## src/rtl/rotate_pkg.sv

```systemverilog
// Shared definitions for the rotate sequencer and its end-around register.
package rotate_pkg;

  typedef enum logic [1:0] {
    ST_IDLE  = 2'd0,
    ST_SHIFT = 2'd1,
    ST_DONE  = 2'd2
  } state_e;

  localparam logic ROT_RIGHT = 1'b0;
  localparam logic ROT_LEFT  = 1'b1;

endpackage

```

## src/rtl/rotate_reg.sv

```systemverilog
// WIDTH-bit end-around shift register: parallel load has priority over a
// single-position rotate; holds otherwise.
module rotate_reg
  import rotate_pkg::*;
#(
  parameter int WIDTH = 4
) (
  input  logic             clk,
  input  logic             rst,
  input  logic             load,
  input  logic             shift_en,
  input  logic             dir,
  input  logic [WIDTH-1:0] data,
  output logic [WIDTH-1:0] Q
);

  logic [WIDTH-1:0] rot_s;

  // One-position rotation of the current contents in the requested direction
  always_comb begin
    rot_s = Q;
    if (dir == ROT_LEFT) begin
      rot_s = {Q[WIDTH-2:0], Q[WIDTH-1]};
    end else begin
      rot_s = {Q[0], Q[WIDTH-1:1]};
    end
  end

  // Register contents: reset, load, rotate or hold
  always_ff @(posedge clk or posedge rst) begin
    if (rst) begin
      Q <= '0;
    end else if (load) begin
      Q <= data;
    end else if (shift_en) begin
      Q <= rot_s;
    end else begin
      Q <= Q;
    end
  end

endmodule

```

## src/rtl/rotate_sequencer.sv

```systemverilog
// Request-driven controller: loads the rotating register, rotates it req_amt
// times in the latched direction, then pulses done for one cycle.
module rotate_sequencer
  import rotate_pkg::*;
#(
  parameter int WIDTH = 4,
  parameter int AMT_W = $clog2(WIDTH)
) (
  input  logic             clk,
  input  logic             rst,
  input  logic             req_valid,
  output logic             req_ready,
  input  logic [WIDTH-1:0] req_data,
  input  logic [AMT_W-1:0] req_amt,
  input  logic             req_dir,
  output logic             busy,
  output logic             done,
  output logic [WIDTH-1:0] Q
);

  state_e           state_r;
  state_e           state_nxt_s;
  logic [AMT_W-1:0] cnt_r;
  logic             dir_r;
  logic             accept_s;
  logic             shift_en_s;

  assign accept_s   = (state_r == ST_IDLE) && req_valid;
  assign shift_en_s = (state_r == ST_SHIFT);

  // Next-state selection; a zero amount skips SHIFT entirely
  always_comb begin
    state_nxt_s = ST_IDLE;
    case (state_r)
      ST_IDLE: begin
        if (req_valid) begin
          state_nxt_s = (req_amt != {AMT_W{1'b0}}) ? ST_SHIFT : ST_DONE;
        end else begin
          state_nxt_s = ST_IDLE;
        end
      end
      ST_SHIFT: begin
        if (cnt_r == AMT_W'(1)) begin
          state_nxt_s = ST_DONE;
        end else begin
          state_nxt_s = ST_SHIFT;
        end
      end
      ST_DONE:  state_nxt_s = ST_IDLE;
      default:  state_nxt_s = ST_IDLE;
    endcase
  end

  // State, remaining-rotation count and latched direction
  always_ff @(posedge clk or posedge rst) begin
    if (rst) begin
      state_r <= ST_IDLE;
      cnt_r   <= {AMT_W{1'b0}};
      dir_r   <= ROT_RIGHT;
    end else begin
      state_r <= state_nxt_s;
      if (accept_s) begin
        cnt_r <= req_amt;
        dir_r <= req_dir;
      end else if (shift_en_s) begin
        cnt_r <= cnt_r - AMT_W'(1);
      end else begin
        cnt_r <= cnt_r;
      end
    end
  end

  assign req_ready = (state_r == ST_IDLE);
  assign busy      = (state_r != ST_IDLE);
  assign done      = (state_r == ST_DONE);

  rotate_reg #(
    .WIDTH(WIDTH)
  ) u_reg (
    .clk      (clk),
    .rst      (rst),
    .load     (accept_s),
    .shift_en (shift_en_s),
    .dir      (dir_r),
    .data     (req_data),
    .Q        (Q)
  );

endmodule
```

## config.mk

```make
export PLATFORM = ihp-sg13g2
export DESIGN_NAME = rotate_sequencer
export DESIGN_NICKNAME = d
export VERILOG_FILES = /design/src/rtl/rotate_pkg.sv /design/src/rtl/rotate_reg.sv /design/src/rtl/rotate_sequencer.sv
export SDC_FILE = /design/constraint.sdc
export NUM_CORES = 1
export LEC_CHECK = 0
export BUFFER_PORTS_ARGS = -buffer_cell sg13g2_buf_1
export CAP_MARGIN = 30
export CORE_AREA = 18 18 81 84
export CTS_CLUSTER_DIAMETER = 60
export DETAILED_ROUTE_END_ITERATION = 12
export DIE_AREA = 0 0 99 102
export GPL_TIMING_DRIVEN = 0
export PLACE_DENSITY = 0.55
export SYNTH_ARGS = -nofsm -noshare
export SYNTH_HDL_FRONTEND = slang
export SYNTH_SLANG_ARGS = --single-unit
```

## constraint.sdc

```tcl
create_clock -name clk -period 0.8 [get_ports clk]
set_input_delay 0.12 -clock clk [delete_from_list [all_inputs] [get_ports clk]]
set_output_delay 0.12 -clock clk [all_outputs]
set_load 0.005 [all_outputs]
```

==> impl_metrics.json, run 1 <==
{
  "status": "finished, final reports clean",
  "worstPathMaxFanout": 7,
  "p_total_mw": 2.04,
  "clockBufferDepth": 2,
  "period_minus_slack_ps": 757,
  "synth.distinct_cells": 17,
  "final.setup.tns_ps": 0,
  "grt_util_metal2": 0.0701,
  "cts-root-buf": "sg13g2_buf_2",
  "initial_utilization": 0.231,
  "area.sequential_sq_um": 445,
  "grt_pass1_wl_um": 3070,
  "most_common_cell_after_layout_fill_and_taps_aside": "sg13g2_buf_1",
  "worst_setup_path_end_kind": "register",
  "grt_setup_unrepaired": "true",
  "parity_gate_share_of_the_synthesized_area_counting_xor_and_xnor_cells": 0,
  "clock_skew_ps": 1.97,
  "crit-reg2reg-launch": "state_r[0]$_DFF_PP0_",
  "startpoint_types": "register",
  "cts_hold_buffers": 0,
  "wl_per_cell_um": 23.8,
  "power.static_leakage_nw": 179,
  "grt_use_metal3": 0.0431,
  "route.antenna.remaining_nets": 0,
  "seq_area_frac_synth": 0.476,
  "fp.dieH_um": 102,
  "tritoncts": "done",
  "number_of_max_fanout_violations_in_the_final_report": 0,
  "timing.hold.worst_endpoint": "dir_r$_DFFE_PP0P_",
  "vias_in_the_first_global_route": 508,
  "cts-buffers-inserted": 3,
  "synth_comb_area_leader": "simple AND/OR/NAND/NOR gates",
  "commonest_cells_after_routing_fill_and_taps_aside": "19 x sg13g2_buf_1, 8 x sg13g2_inv_1, 7 x sg13g2_dfrbpq_1",
  "timing.hold.worst.start": "req_dir",
  "whs_path_depth": 2,
  "design.final.nets": 92,
  "maximum_resistive_drop_on_vdd_mv": 4.48,
  "tap-cell-count": 0,
  "routed_via_density": 5.58,
  "cts.sinks": 9,
  "syn_nets": 65,
  "drt_iter0_markers": 22,
  "synth.area.mux_share": 0.0980,
  "slew_violations": 0,
  "portBuffers": 16,
  "finalHoldViolCount": 0,
  "syn_area_per_cell_sq_um": 16.8,
  "min_period_over_period": 0.946,
  "area_delta_synth_final_pct": 27.3,
  "vias": 452,
  "tightest_slew_ps": 235,
  "ff2ff_setup_slack_ps": 40,
  "cp.arrival_ps": 780,
  "holdCritPathClass": "input port to register",
  "post_place_worst_slack_ps": -160,
  "post_detailed_routing_wire_length_um": 1930,
  "drt_first_pass_iters": 4,
  "overflow": 0,
  "ff2ff_path_depth": 4,
  "clkSlewWorstSetupHoldPaths_ps": 50,
  "grt-busiest-layer": "Metal2",
  "grt_use_metal4": 0.00376,
  "yosys.area_share.simple": 0.178,
  "clk_latency_ps": 160,
  "final_worst_setup_slack_ps": 43.1,
  "maxClockFrequency_mhz": 1320,
  "number_of_antenna_violations_at_the_first_check_in_global_routing": 0,
  "die_width_um": 99,
  "report.final.setup_viol": 0,
  "num-fill-cells": 290,
  "drive_gt1_frac": 0.185,
  "synthesis.instances": 55,
  "drv_cap": 0,
  "floorplan.io_pins": 17,
  "detail_route.drc_violations": 0,
  "synth_compound_gate_area_share": 0.157,
  "slew_headroom": 0.906,
  "netlist_area_sq_um": 925,
  "worst_reg2reg_endpoint": "u_reg.Q[1]$_DFFE_PP0P_",
  "pwr_density_cell_nw_per_um2": 1730,
  "floorplan.core_area_sq_um": 4010,
  "number_of_storage_elements_in_the_synthesis_netlist": 9,
  "h-tree-depth": 1,
  "grt_max_degree": 9,
  "yosys_warnings": 1,
  "die_area_sq_um": 10100,
  "multiInputGateArea_sq_um": 423,
  "place_congestion": 0.459,
  "grt_util_all_layers": 0.0285,
  "dp.final_hpwl_um": 1590,
  "startpoint_to_endpoint_class_of_the_critical_path": "register to register",
  "placementRows": 17,
  "num_antenna_cells": 0,
  "required_arrival_time_at_the_worst_endpoint_ps": 820
}
[how the worst max path moves through the flow]
stage | to | startpoint
finish | u_reg.Q[1]$_DFFE_PP0P_ | state_r[0]$_DFF_PP0_
detailed placement | u_reg.Q[2]$_DFFE_PP0P_ | state_r[0]$_DFF_PP0_
global placement | u_reg.Q[3]$_DFFE_PP0P_ | req_valid
floorplan | cnt_r[1]$_DFFE_PP0P_ | state_r[0]$_DFF_PP0_
global route | u_reg.Q[1]$_DFFE_PP0P_ | state_r[0]$_DFF_PP0_
CTS | u_reg.Q[0]$_DFFE_PP0P_ | state_r[0]$_DFF_PP0_
[critical path, stage by stage, from the launching register on]
cell	delay (ps)
sg13g2_dfrbpq_2	220
sg13g2_buf_8	80
sg13g2_o21ai_1	60
sg13g2_buf_2	110
sg13g2_a221oi_1	150
[sequential cells by signal (all words and copies together) (netlist names)]
| name | flops |
|---|---|
| cnt_r | 2 |
| u_reg.Q | 4 |
| dir_r | 1 |
| state_r | 2 |
[logic make-up (layout without fill, tap and decap cells)]
logic type | Yosys count | count (layout)
DFF | 9 | 9
buffers and inverters | 10 | 36
AOI/OAI and AO/OA | 12 | 12
muxes | 5 | 5
and+or+nand+nor | 19 | 19
[routing by layer]
metal | wire length (um) | vias up
Metal5 | 0 | -
Metal4 | 56 | 0
Metal3 | 882 | 7
Metal2 | 989 | 194
Metal1 | - | 251
[final cells by class]
class / instances / area share
inverter: 8 / 0.0385
buffer: 1 / 0.0200
timing repair buffer: 23 / 0.177
sequential: 9 / 0.378
multi-input combinational: 36 / 0.359
clock buffer: 3 / 0.0231
clock inverter: 1 / 0.00462
[repair_timing]
action	CTS	global route
setup buffers	2	2
pin swaps	4	2
gates resized for setup	10	2
setup endpoints to repair	6	6
[cell usage after synthesis (all sizes together)]
| cell | n | area [sq um] |
|---|---|---|
| mux2 | 5 | 90.7 |
| a21o | 2 | 25.4 |
| or2 | 1 | 10.9 |
| dfrbpq | 9 | 441 |
| a221oi | 5 | 72.6 |
| inv | 8 | 45.4 |
| nor2b | 4 | 36.3 |
| nor3 | 6 | 54.4 |
| a22oi | 1 | 10.8 |
| o21ai | 2 | 18.1 |
| nor2 | 4 | 29.0 |
| nand2 | 1 | 7.26 |
| buf | 2 | 38.1 |
| a21oi | 2 | 18.1 |
| nand2b | 3 | 27.2 |
[where the power goes]
group / internal, mW / switching, mW / total [mW]
Clock: 0.0781 / 0.0950 / 0.173
Sequential: 0.899 / 0.102 / 1.00
Combinational: 0.493 / 0.372 / 0.865
[stage by stage]
stage          area, sq um  utilization  hold WS [ps]  std cells
2_1_floorplan          925            -           251         55
3_3_place_gp          1040        0.260           306         71
3_5_place_dp          1060        0.265           305         74
4_1_cts               1170        0.292           145         80
5_1_grt               1180        0.294           138         81
6_report              1180        0.294           146         81
No activity file was read; power rests on OpenSTA's default activity.
==> inputs of run 2 (changes only) <==
--- a/config.mk
+++ b/config.mk
@@ -13,6 +13,7 @@
 export DIE_AREA = 0 0 99 102
 export GPL_TIMING_DRIVEN = 0
 export PLACE_DENSITY = 0.55
+export SETUP_SLACK_MARGIN = 0.3
 export SYNTH_ARGS = -nofsm -noshare
 export SYNTH_HDL_FRONTEND = slang
 export SYNTH_SLANG_ARGS = --single-unit
==> constraint.sdc (replaced) <==
create_clock -name clk -period 0.8 [get_ports clk]
set_input_delay 0.12 -clock clk [delete_from_list [all_inputs] [get_ports clk]]
set_output_delay 0.12 -clock clk [all_outputs]
set_load 0.01 [all_outputs]
==> impl_metrics.json, run 2 (synthesized netlist as in run 1, its figures left out) <==
{
  "status": "finished, final reports clean",
  "cp.arrival_ps": 830,
  "slew_violations": 0,
  "route.antenna.remaining_nets": 0,
  "final-instance-count-excl-fill": 86,
  "clock_skew_ps": 3.90,
  "max_flop_register": "u_reg.Q",
  "clockBufferDepth": 2,
  "crit_chain": "buf_8 -> buf_16 -> nand2b_1 -> buf_8 -> nor3_2 -> a221oi_1",
  "fp.dieH_um": 102,
  "portBuffers": 16,
  "cts-root-buf": "sg13g2_buf_2",
  "vias_in_the_first_global_route": 468,
  "finalHoldViolCount": 0,
  "startpoint_to_endpoint_class_of_the_critical_path": "register to register",
  "clkSlewWorstSetupHoldPaths_ps": 60,
  "number_of_max_fanout_violations_in_the_final_report": 0,
  "cts.sinks": 9,
  "num_antenna_cells": 0,
  "post_detailed_routing_wire_length_um": 2100,
  "critical_path.slowest_cell": "sg13g2_dfrbpq_2",
  "required_arrival_time_at_the_worst_endpoint_ps": 830,
  "wl_per_cell_um": 24.4,
  "commonest_cells_after_routing_fill_and_taps_aside": "14 x sg13g2_buf_1, 8 x sg13g2_inv_1, 8 x sg13g2_buf_8, 8 x sg13g2_buf_2",
  "maxClockFrequency_mhz": 1250,
  "period_minus_slack_ps": 799,
  "area_delta_synth_final_pct": 51.2,
  "design.final.nets": 97,
  "worstPathMaxFanout": 5,
  "detail_route.drc_violations": 0,
  "drt_first_pass_iters": 4,
  "holdCritPathClass": "input port to register",
  "grt_setup_unrepaired": "true",
  "largest_registers": "u_reg.Q (4), cnt_r (2), state_r (2)",
  "critPathMaxStageDelay_ps": 200,
  "most_common_cell_after_layout_fill_and_taps_aside": "sg13g2_buf_1",
  "die_width_um": 99,
  "final_worst_setup_slack_ps": 1.04,
  "floorplan.core_area_sq_um": 4010,
  "number_of_antenna_violations_at_the_first_check_in_global_routing": 0,
  "tritoncts": "done",
  "critPathTopFamily": "buffers and inverters",
  "placementRows": 17,
  "tap-cell-count": 0,
  "placed_cells": 74,
  "report.final.setup_viol": 0,
  "largest_register_ffs": 4,
  "grt_max_degree": 9,
  "power.static_leakage_nw": 174,
  "startpoint_types": "register",
  "tightest_slew_ps": 181,
  "overflow": 0,
  "place_congestion": 0.477,
  "critical_path_buf_inv_count": 3,
  "grt_util_all_layers": 0.0285,
  "post_place_worst_slack_ps": -102,
  "drive_gt1_frac": 0.360,
  "cts-buffers-inserted": 3,
  "dp.final_hpwl_um": 1460,
  "h-tree-depth": 1,
  "initial_utilization": 0.231,
  "floorplan.io_pins": 17,
  "die_area_sq_um": 10100,
  "grt_pass1_wl_um": 3090,
  "pwr_density_cell_nw_per_um2": 1820,
  "min_period_over_period": 0.999,
  "maximum_resistive_drop_on_vdd_mv": 17.2,
  "slew_headroom": 0.928,
  "fin_hold_ws_ps": 143,
  "worst_setup_path_end_kind": "register",
  "drt_iter0_markers": 29,
  "drv_cap": 0,
  "clk_latency_ps": 160,
  "routed_via_density": 5.76,
  "timing.critical_path.mode_cell": "sg13g2_buf_8",
  "vias": 495
}
==> run 2: cell types whose count changed in the layout (fill, tap and decap cells not counted), moves of 2 or more <==
| cell | previous run | this run |
|---|---|---|
| sg13g2_buf_16 | 0 | 2 |
| sg13g2_nor3_1 | 3 | 1 |
| sg13g2_nor3_2 | 3 | 5 |
| sg13g2_buf_8 | 3 | 8 |
| sg13g2_dfrbpq_1 | 7 | 4 |
| sg13g2_buf_2 | 4 | 8 |
| sg13g2_dfrbpq_2 | 2 | 5 |
| sg13g2_buf_1 | 19 | 14 |
==> run 2: worst reg2reg max path, delay by kind of cell (launching register included) <==
family	cells	stage delay, ps
AOI/OAI and AO/OA	1	50
buffers and inverters	3	250
DFF	1	200
and+or+nand+nor	2	170
==> run 2: worst paths after layout <==
path                       slack (ps)                      to                 start  cells past startpoint
hold / removal                    140       dir_r$_DFFE_PP0P_               req_dir                      2
min in group asynchronous         170  u_reg.Q[3]$_DFFE_PP0P_                   rst                      2
setup reg to reg                    1  u_reg.Q[3]$_DFFE_PP0P_  state_r[0]$_DFF_PP0_                      6
setup / recovery                    1  u_reg.Q[3]$_DFFE_PP0P_  state_r[0]$_DFF_PP0_                      6
max in group asynchronous         420  u_reg.Q[1]$_DFFE_PP0P_                   rst                      3
hold reg to reg                   340    cnt_r[1]$_DFFE_PP0P_  cnt_r[1]$_DFFE_PP0P_                      2
==> run 2: repair_timing <==
action / 4_1_cts / 5_1_grt
hold buffers: 0 / 0
endpoints found under the setup margin: 16 / 21
gates resized for setup: 26 / 8
pin swaps: 1 / 3
setup buffers: 2 / 6
endpoints found under the hold margin: 0 / 0
==> run 2: final cells by class <==
type	count	area, sq um
Fill cell	264	2610
Multi-Input combinational cell	36	441
Timing Repair Buffer	27	379
Inverter	8	49.0
Clock buffer	3	27.2
Clock inverter	1	5.44
Sequential cell	9	450
Buffer	2	47.2
==> run 2: where the power goes <==
| part | switching [mW] | internal, mW | total [mW] |
|---|---|---|---|
| clock | 0.101 | 0.0783 | 0.179 |
| combinational | 0.473 | 0.858 | 1.33 |
| sequential | 0.121 | 0.912 | 1.03 |
==> run 2: per-stage QoR <==
step	TNS (ps)	instance area [sq um]	power, mW	util
CTS	-25.0	1280	2.34	0.319
floorplan	0	929	1.58	-
global route	-238	1400	2.69	0.349
finish	0	1400	2.54	0.349
global placement	0	1050	1.77	0.261
detailed placement	-427	1070	1.81	0.266
==> run 2: per-layer routing <==
metal   global-route usage  routed length, um  vias up
Metal2              0.0663               1070      224
Metal4                   0                 16        0
Metal1                   -                  -      263
Metal3              0.0491               1010        8
Metal5                   0                  0        -
